**src/rtl/hazard_ctrl_unit.sv**
```systemverilog
// hazard_ctrl_unit: issue/branch/flush hazard control with starvation-protected memory-port arbitration
module hazard_ctrl_unit #(
  parameter int NUM_RS = 2,
  parameter int NUM_WB = 3,
  parameter int MAX_BR = 1,
  parameter int STARVE_LIMIT = 4,
  parameter int FLUSH_HOLD = 1,
  localparam int RS_SEL_W = (NUM_RS > 1) ? $clog2(NUM_RS) : 1,
  localparam int BR_W = $clog2(MAX_BR + 1),
  localparam int ST_W = $clog2(STARVE_LIMIT + 1),
  localparam int FH_W = (FLUSH_HOLD > 0) ? $clog2(FLUSH_HOLD + 1) : 1
) (
  input  logic                clock,
  input  logic                reset,
  input  logic                rob_full,
  input  logic [NUM_RS-1:0]   rs_full,
  input  logic                is_valid_inst,
  input  logic [RS_SEL_W-1:0] is_rs_sel,
  input  logic                is_branch,
  input  logic                br_resolve,
  input  logic                br_mispredict,
  input  logic [NUM_WB-1:0]   wb_valid,
  input  logic [NUM_WB-1:0]   wb_written,
  input  logic                commit_wr_mem,
  input  logic                lb_rd_req,
  output logic                if_enable,
  output logic                if_is_enable,
  output logic                if_is_flush,
  output logic                rob_enable,
  output logic [NUM_RS-1:0]   rs_enable,
  output logic [NUM_WB-1:0]   wb_enable,
  output logic [NUM_WB-1:0]   exec_stall,
  output logic                lb_mem_grant,
  output logic                if_mem_grant,
  output logic [BR_W-1:0]     br_pending_cnt,
  output logic                flush_busy
);
  typedef enum logic {RUN, FLUSH} state_t;
  localparam logic [FH_W-1:0] HOLD_LOAD = FH_W'(FLUSH_HOLD > 0 ? FLUSH_HOLD - 1 : 0);
  state_t state, state_nxt;
  logic [FH_W-1:0] hold, hold_nxt;
  logic [ST_W-1:0] starve_cnt, starve_nxt;
  logic [BR_W-1:0] br_nxt;
  logic [NUM_RS-1:0] rs_hit;
  logic mispredict_now, is_stall, issue, br_full, starve_hit, inc, dec, mp_go;
  for (genvar k = 0; k < NUM_RS; k++) begin : g_rs
    assign rs_hit[k] = is_rs_sel == RS_SEL_W'(k);
  end
  assign wb_enable = ~wb_valid | wb_written;
  assign exec_stall = ~wb_enable;
  assign mispredict_now = br_resolve & br_mispredict;
  assign br_full = br_pending_cnt == BR_W'(MAX_BR);
  assign is_stall = rob_full | |(rs_hit & rs_full) | ~|rs_hit | br_full | flush_busy;
  assign issue = ~is_stall & is_valid_inst & ~mispredict_now;
  assign rob_enable = issue;
  assign rs_enable = {NUM_RS{issue}} & rs_hit;
  assign if_is_enable = ~is_stall;
  assign starve_hit = starve_cnt == ST_W'(STARVE_LIMIT);
  assign if_mem_grant = ~commit_wr_mem & ~(lb_rd_req & ~starve_hit);
  assign lb_mem_grant = lb_rd_req & ~commit_wr_mem & ~starve_hit;
  assign if_enable = if_mem_grant & (~is_stall | flush_busy | mispredict_now);
  assign if_is_flush = mispredict_now | (~if_mem_grant & ~is_stall);
  assign inc = issue & is_branch;
  assign dec = br_resolve;
  assign mp_go = mispredict_now & (FLUSH_HOLD > 0);
  always_comb begin
    br_nxt = mispredict_now ? '0 :
             (inc & ~dec & ~br_full) ? br_pending_cnt + BR_W'(1) :
             (dec & ~inc & br_pending_cnt != '0) ? br_pending_cnt - BR_W'(1) : br_pending_cnt;
    starve_nxt = if_mem_grant ? '0 : (lb_mem_grant & ~starve_hit) ? starve_cnt + ST_W'(1) : starve_cnt;
  end
  always_ff @(posedge clock) begin
    if (reset) begin
      state <= RUN;
      hold <= '0;
      br_pending_cnt <= '0;
      starve_cnt <= '0;
    end else begin
      state <= state_nxt;
      hold <= hold_nxt;
      br_pending_cnt <= br_nxt;
      starve_cnt <= starve_nxt;
    end
  end
  always_comb begin
    state_nxt = mp_go ? FLUSH : (state == FLUSH && hold == '0) ? RUN : state;
    hold_nxt = mp_go ? HOLD_LOAD : (state == FLUSH && hold != '0) ? hold - FH_W'(1) : hold;
  end
  always_comb begin
    flush_busy = state == FLUSH;
  end
endmodule
```
**config.mk**
```make
export PLATFORM = ihp-sg13g2
export DESIGN_NAME = hazard_ctrl_unit
export DESIGN_NICKNAME = d
export VERILOG_FILES = /design/src/rtl/hazard_ctrl_unit.sv
export SDC_FILE = /design/constraint.sdc
export NUM_CORES = 1
export LEC_CHECK = 0
export ABC_AREA = 1
export ABC_CLOCK_PERIOD_IN_PS = 800
export BUFFER_PORTS_ARGS = -buffer_cell sg13g2_buf_2
export CAP_MARGIN = 20
export CORE_AREA = 18 18 81 84
export CTS_BUF_LIST = sg13g2_buf_4
export CTS_CLUSTER_SIZE = 5
export DETAILED_ROUTE_END_ITERATION = 12
export DIE_AREA = 0 0 99 102
export MAX_ROUTING_LAYER = Metal4
export PLACE_DENSITY = 0.48
export REMOVE_ABC_BUFFERS = 1
export SETUP_SLACK_MARGIN = 0.15
export SYNTH_ARGS = -nofsm -noshare
export SYNTH_HDL_FRONTEND = slang
export SYNTH_SLANG_ARGS = --single-unit
```
**constraint.sdc**
```tcl
create_clock -name clock -period 0.8 [get_ports clock]
set_input_delay 0.08 -clock clock [delete_from_list [all_inputs] [get_ports clock]]
set_output_delay 0.08 -clock clock [all_outputs]
set_load 0.01 [all_outputs]
```
# == Word-level counts from Yosys, hierarchy flattened ==
# Index checks and enable logic that the tools add are counted.
# totals
word_cells,57
regBits,6
out_inout_bits,16
in_bits,18
# op_classes
n_eq_ne,1
addsub,4
muxes,4
n_bitwise,37
reduce_logical,7
# ops
cell,n
1-bit bitwise AND,15
1-bit NOT,11
3-bit NOT,2
1-bit bitwise OR,6
2-bit OR reduction,3
2-bit bitwise AND,2
1-bit 2-to-1 mux,4
2-bit nonzero test,2
"3-bit by 1-bit adder with 3-bit output, second input constant",1
"3-bit == test, second input constant",1
3-bit bitwise OR,1
1-bit logical AND,2
"1-bit subtractor, second input constant",2
"1-bit adder, second input constant",1

# == Logic depth before layout (Yosys ltp) ==
# Gate-level depths: netlist (run 1).
# depth
depth_word,15
mapped_depth,6
depth_no_buf,6

# == Least setup slack after synthesis (run 1) ==
# No wires, ideal clock.
# synth_timing
path_type,reg-to-reg
start,reg state (netlist: flush_busy)
end,reg br_pending_cnt
required_ps,677
slack_ps,83
path_buffers,0
arrival_time_ps,594
setup_ps,123
path_stages_with_launch,6
period_less_slack_ps,717
path_cell_list,dfrbpq_1 > nor2_2 > nand2_2 > nor2_2 > nand3_1 > a21oi_1
# synth_via
elab_chain_cells,9
elab_cells_between_ends,12
classes_between,mux (1); bitwise (10); reduce/logical (1)
# synth_rtl
item,line,source
"start, declared",40,"state_t state, state_nxt;"
"start signal, assigned",79,state <= state_nxt;
1-bit bitwise OR (*),53,assign is_stall = rob_full | |(rs_hit & rs_full) | ~|rs_hit | br_full | flush_busy;
1-bit NOT (*),--,
via if_is_enable,27,"output logic if_is_enable,"
1-bit bitwise AND (*) (2 in series),54,assign issue = ~is_stall & is_valid_inst & ~mispredict_now;
1-bit bitwise AND (*),63,assign inc = issue & is_branch;
1-bit NOT,69,(dec & ~inc & br_pending_cnt != '0) ? br_pending_cnt - BR_W'(1) : br_pending_cnt;
1-bit bitwise AND (2 in series),69,
2-bit nonzero test (no source line),--,
"end signal, assigned",81,br_pending_cnt <= br_nxt;
"end, declared",35,"output logic [BR_W-1:0] br_pending_cnt,"
# Mark *: on every way through the listed nets, which the timed path passes. The rest lies on a longest branch.
# A chain may end at the register's enable or synchronous reset.

# == Final worst setup path (run 1) ==
# layout_timing
start,reg state (netlist: flush_busy)
end,out rs_enable[1]
# layout_via
elab_chain_cells,5
# layout_rtl
item,line,source
1-bit bitwise OR,53,
1-bit NOT,54,
1-bit bitwise AND (2 in series),54,
2-bit bitwise AND,56,assign rs_enable = {NUM_RS{issue}} & rs_hit;
"end, declared",30,"output logic [NUM_RS-1:0] rs_enable,"
# No other way between the ends.

==> results of run 1 <==
## layer usage
layer | track usage | vias to the layer above | wire length, um
Metal5 | - | - | 0
Metal2 | 0.0743 | 210 | 1110
Metal1 | - | 297 | -
Metal4 | 0 | 0 | 51
Metal3 | 0.0476 | 7 | 967
## how the worst min path moves through the flow
stage,endpoint,depth (start not counted)
after CTS,flush_busy,2
after detailed placement,flush_busy,2
after floorplan,flush_busy,1
after global placement,flush_busy,2
final,flush_busy,2
after global routing,flush_busy,2
## state kept, by name, indices dropped and copies added, names as in the netlist
register,cells
flush_busy,1
br_pending_cnt,1
starve_cnt,3
hold,1
## layout by cell type (no fill, tap or decap), drive strengths merged
master | synthesis | final
buf | 0 | 54
nand2 | 17 | 17
inv | 11 | 11
nor2 | 7 | 7
tiehi | 1 | 6
nor2b | 6 | 6
dfrbpq | 6 | 6
a21oi | 4 | 4
nor3 | 2 | 2
nand3 | 2 | 2
a21o | 1 | 1
xnor2 | 1 | 1
xor2 | 1 | 1
nand2b | 1 | 1
## final cells by class
class                      instances  share of cell area
clock buffer                       3              0.0332
inverter                          11              0.0471
multi-input combinational         42               0.324
sequential                         6               0.230
tie                                6              0.0332
timing repair buffer              51               0.332
## cells by family (layout without fill, tap and decap cells)
group	count (synthesis)	count (layout)	share of synthesized area
and+or+nand+nor	35	35	0.413
DFF	6	6	0.391
other	1	6	0.00966
AOI/OAI and AO/OA	5	5	0.0652
buffers and inverters	11	65	0.0821
xor gates and xnor gates	2	2	0.0386
## worst max-delay path, stage by stage (launching register included)
cell and delay [ps]:
dfrbpq_2 190, nor2_2 60, nand2_2 50, nor2_2 110, nand2_2 90, nor2_2 70
buf_2 90
## repair_timing
action | in CTS | in global routing
resized for setup | 12 | 3
pin swaps | 4 | 4
endpoints found under the setup margin | 13 | 12
setup buffers | 12 | 4
## cell usage after synthesis
| cell | instances | area, sq um |
|---|---|---|
| nand2_2 | 6 | 65.3 |
| nand2_1 | 11 | 79.8 |
| dfrbpq_1 | 6 | 294 |
| nor2b_2 | 1 | 12.7 |
| tiehi | 1 | 7.26 |
| a21o_1 | 1 | 12.7 |
| nor3_1 | 2 | 18.1 |
| nor2b_1 | 5 | 45.4 |
| a21oi_1 | 4 | 36.3 |
| nand2b_1 | 1 | 9.07 |
| xor2_1 | 1 | 14.5 |
| nor2_1 | 4 | 29.0 |
| inv_1 | 10 | 54.4 |
| nor2_2 | 3 | 32.7 |
| nand3_1 | 2 | 18.1 |
| inv_2 | 1 | 7.26 |
| xnor2_1 | 1 | 14.5 |
## where the power goes
group          internal (mW)  switching (mW)
logic                 0.0824          0.0768
registers              0.418         0.00268
clock network          0.137          0.0789
==> run_results.csv, run 1 <==
group,metric,value,unit
critical_path,cp-endpoint,"rs_enable[1]",
global_route,grt_start_max_net_pins,6,
floorplan,die-area,10100,sq um
floorplan,die_y,102,um
placement,dp_hpwl,1730,um
critical_path,worstReg2RegStart,"flush_busy",
sta,worst_slack,-81.8,ps
floorplan,initial_utilization,0.187,
global_route,grt_first_pass_wirelength,3230,um
floorplan,io_pins,34,
floorplan,tap_cells,0,
layout,stdcell_count,119,
power_and_ir_drop,p_total,0.796,mW
layout,multiInputGateArea,425,sq um
sta,tns,-613,ps
sta,fanout_violations,0,
clock_network,ctsHtreeMaxLevel,1,
layout,diodes,0,
sta,fin_skew,0.145,ps
global_route,grtUsageTotal,0.0412,
critical_path,reg2reg_to,"br_pending_cnt",
hold_path,holdCritPathClass,"primary input to flop",
run_status,violations,"negative setup slack",
route,vias_per_cell,4.32,
placement,place_area,1100,sq um
synth,seq_area_frac_synth,0.391,
synth,synth-warning-count,1,
route,wl_per_cell,17.9,um
placement,dpl_worst_slack,54.0,ps
route,ant_nets,0,
layout,finish.instance_area,1310,sq um
sta,hold_viol_final,0,
global_route,antenna_found_initial,0,
synth,synth_area,751,sq um
floorplan,rows,17,
sta,fin_crit_sh,1.10,
critical_path,required,720,ps
synth,syn-instance-count,60,
sta,timing.fmax,1130,MHz
layout,finalNetCount,139,
sta,period_needed,882,ps
sta,timing.slew.headroom,0.959,
layout,finalCoreUtilization,0.327,
floorplan,core_area,4010,sq um
synth,avgSynthCellArea,12.5,sq um
power_and_ir_drop,p_per_area,607,nW/um^2
critical_path,critPathMaxFanout,5,
placement,dpl.cell_count,100,
critical_path,ff2ff_setup_slack,-60,ps
global_route,grt_overflow,0,
clock_network,clk_path_buf_depth,2,
sta,hold_slack,34.5,ps
clock_network,cts.sinks,6,
power_and_ir_drop,vdd_drop_max,7.76,mV
sta,rsz0062_at_grt,"true",
run_status,status,"finished, violations left",
route,dr.first_iter.drc_count,62,
critical_path,endpoint_kind,"output pin",
critical_path,worstSetupPathType,"flop to output pin",
route,finalWirelength,2130,um
sta,worst_pin_slew,103,ps
run,cap_violations,0,
layout,regArea,301,sq um
layout,area_delta_synth_final,74.4,%
sta,final-setup-viol-count,11,
route,drc,0,
layout,fillCellCount,279,
floorplan,die_w,99,um
synth,ys_seq_elements,6,
clock_network,cts-buffers-inserted,3,
placement,place_congestion,0.699,
sta,slew_viol_final,0,
placement,numPortBuffers,33,
critical_path,cp-startpoint,"flush_busy",
hold_path,worstHoldStart,"reset",
power_and_ir_drop,p_leak,174,nW
layout,layout-drive-gt1-share,0.529,
clock_network,clock_latency,160,ps
global_route,grt_pass1_vias,550,
clock_network,tritoncts,"built",
clock_network,ctsHoldBuffers,0,
clock_network,root_buffer,"buf_4",
critical_path,critPathArrivalTime,800,ps
route,routed-via-count,514,
clock_network,clk_pin_slew_worst_paths,30,ps
critical_path,cp-start-kind,"flop",
route,first_pass_iters,2,
critical_path,reg2reg_depth,8,
synth,synth.distinct_cells,17,
(Power assumes the default switching activity.)
==> run 2: changes to the inputs <==
- ABC_CLOCK_PERIOD_IN_PS: 800 -> 950
- SKIP_LAST_GASP: not set -> 1
- clock period: 0.8 -> 0.95 ns (I/O delays scaled with it)
==> run_results.csv, run 2 (synthesis results as in run 1) <==
group,metric,value,unit
run_status,status,"finished clean",
route,first_pass_iters,3,
power_and_ir_drop,p_leak,175,nW
route,wl_per_cell,19.9,um
route,ant_nets,0,
placement,dpl.cell_count,98,
layout,largest_reg_flops,3,
critical_path,reg2reg_to,"br_pending_cnt",
sta,final-setup-viol-count,0,
layout,diodes,0,
critical_path,worstReg2RegStart,"flush_busy",
critical_path,crit_chain,"nor2_2 > nand2_2 > nor2_2 > nand2_2 > nor2_2 > buf_2",
layout,stdcell_count,114,
clock_network,tritoncts,"built",
critical_path,worstSetupPathType,"flop to output pin",
sta,timing.fmax,1140,MHz
power_and_ir_drop,power_switching,0.127,mW
clock_network,clk_pin_slew_worst_paths,30,ps
global_route,grt_first_pass_wirelength,3180,um
critical_path,required,850,ps
sta,worst_pin_slew,120,ps
sta,hold_slack,53.1,ps
power_and_ir_drop,p_clk_frac,0.265,
floorplan,die_w,99,um
sta,timing.slew.headroom,0.952,
layout,fillCellCount,290,
critical_path,cp-start-kind,"flop",
floorplan,rows,17,
clock_network,cts.sinks,6,
global_route,antenna_found_initial,0,
floorplan,core_area,4010,sq um
layout,finalNetCount,134,
power_and_ir_drop,p_int,0.532,mW
clock_network,ctsHoldBuffers,0,
clock_network,cts-buffers-inserted,3,
placement,dp_hpwl,1750,um
sta,rsz0062_at_grt,"true",
layout,layout_commonest_cell,"buf_2",
clock_network,root_buffer,"buf_4",
critical_path,cpMostUsedCell,"nor2_2",
placement,numPortBuffers,33,
critical_path,path_buf_inv,1,
layout,layout-drive-gt1-share,0.553,
layout,finalCoreUtilization,0.318,
sta,fin_crit_sh,0.921,
floorplan,tap_cells,0,
sta,fanout_violations,0,
power_and_ir_drop,swShare,0.192,
layout,top_register,"starve_cnt",
placement,place_area,1090,sq um
sta,hold_viol_final,0,
route,drc,0,
route,routed-via-count,502,
hold_path,min_path_cells,2,
sta,tns,0,ps
critical_path,ff2ff_setup_slack,140,ps
power_and_ir_drop,seqPwrFrac,0.539,
power_and_ir_drop,combPwrFrac,0.195,
layout,area_delta_synth_final,69.6,%
global_route,grtUsageTotal,0.0422,
sta,slew_viol_final,0,
power_and_ir_drop,p_per_area,517,nW/um^2
clock_network,clock_latency,160,ps
route,dr.first_iter.drc_count,40,
route,vias_per_cell,4.40,
floorplan,die_y,102,um
global_route,grt_pass1_vias,499,
critical_path,critPathMaxFanout,4,
global_route,grt_start_max_net_pins,5,
critical_path,reg2reg_depth,7,
power_and_ir_drop,vdd_drop_max,6.08,mV
route,finalWirelength,2270,um
critical_path,cp_top_family,"simple AND/OR/NAND/NOR gates",
run,cap_violations,0,
global_route,grt_overflow,0,
critical_path,max_stage_delay,190,ps
layout,finish.instance_area,1270,sq um
floorplan,initial_utilization,0.187,
placement,dpl_worst_slack,159,ps
sta,fin_skew,0.0790,ps
clock_network,clk_path_buf_depth,2,
clock_network,ctsHtreeMaxLevel,1,
hold_path,worstHoldStart,"reset",
hold_path,holdCritPathClass,"primary input to flop",
critical_path,slowest_stage,"dfrbpq_2",
floorplan,io_pins,34,
placement,place_congestion,0.700,
critical_path,endpoint_kind,"output pin",
floorplan,die-area,10100,sq um
critical_path,critPathArrivalTime,780,ps
hold_path,holdPathEnd,"flush_busy",
power_and_ir_drop,p_total,0.659,mW
sta,worst_slack,75.1,ps
layout,mostFrequentLayoutCells,"36 x buf_2, 10 x nand2_2, 10 x inv_1, 10 x buf_1, 7 x nand2_1",
sta,period_needed,875,ps
==> run 2: cell types whose count changed in the layout (fill, tap and decap cells not counted), sizes merged <==
cell,change
buf,-5
==> run 2: worst register-to-register path: cells and delay by family (launching register included) <==
family                 cells  stage delay [ps]
buffers and inverters      2              160
DFF                        1              190
AOI/OAI and AO/OA          1               70
and+or+nand+nor            4              270
==> run 2: worst max path at each step <==
stage / from / to / slack [ps] / cells past startpoint
2_1_floorplan: flush_busy / br_pending_cnt / 230 / 5
6_report: flush_busy / rs_enable[0] / 80 / 6
4_1_cts: flush_busy / rs_enable[0] / 60 / 6
5_1_grt: flush_busy / if_enable / -3 / 6
3_3_place_gp: flush_busy / rs_enable[1] / 170 / 6
3_5_place_dp: flush_busy / rs_enable[0] / 160 / 6
==> run 2: per-layer routing <==
metal | global-route usage | vias up | wire, um | share of wire
Metal5 | - | - | 0 | 0
Metal4 | 0 | 0 | 38 | 0.017
Metal3 | 0.0468 | 4 | 949 | 0.42
Metal2 | 0.0785 | 210 | 1280 | 0.57
Metal1 | - | 288 | - | -
==> run 2: what timing repair did <==
item | 4_1_cts | 5_1_grt
cloned | 0 | 0
setup buffers | 9 | 4
gates resized for setup | 6 | 10
pin swaps | 2 | 3
endpoints found under the setup margin | 8 | 12
==> run 2: power groups by stage <==
stage	clock, mW	sequential, mW	combinational, mW
2_1_floorplan	0	0.357	0.0517
4_1_cts	0.183	0.355	0.120
3_5_place_dp	0	0.357	0.108
3_3_place_gp	0	0.357	0.107
6_report	0.175	0.355	0.129
5_1_grt	0.192	0.355	0.141
==> run 2: area by class of cell <==
cell class              count  area (sq um)  area share
clock buffers               3          43.5      0.0342
inverters                  11          61.7      0.0484
multi-input cells          42           425       0.333
flip-flops and latches      6           301       0.236
tie cells                   6          43.5      0.0342
repair buffers             46           399       0.313
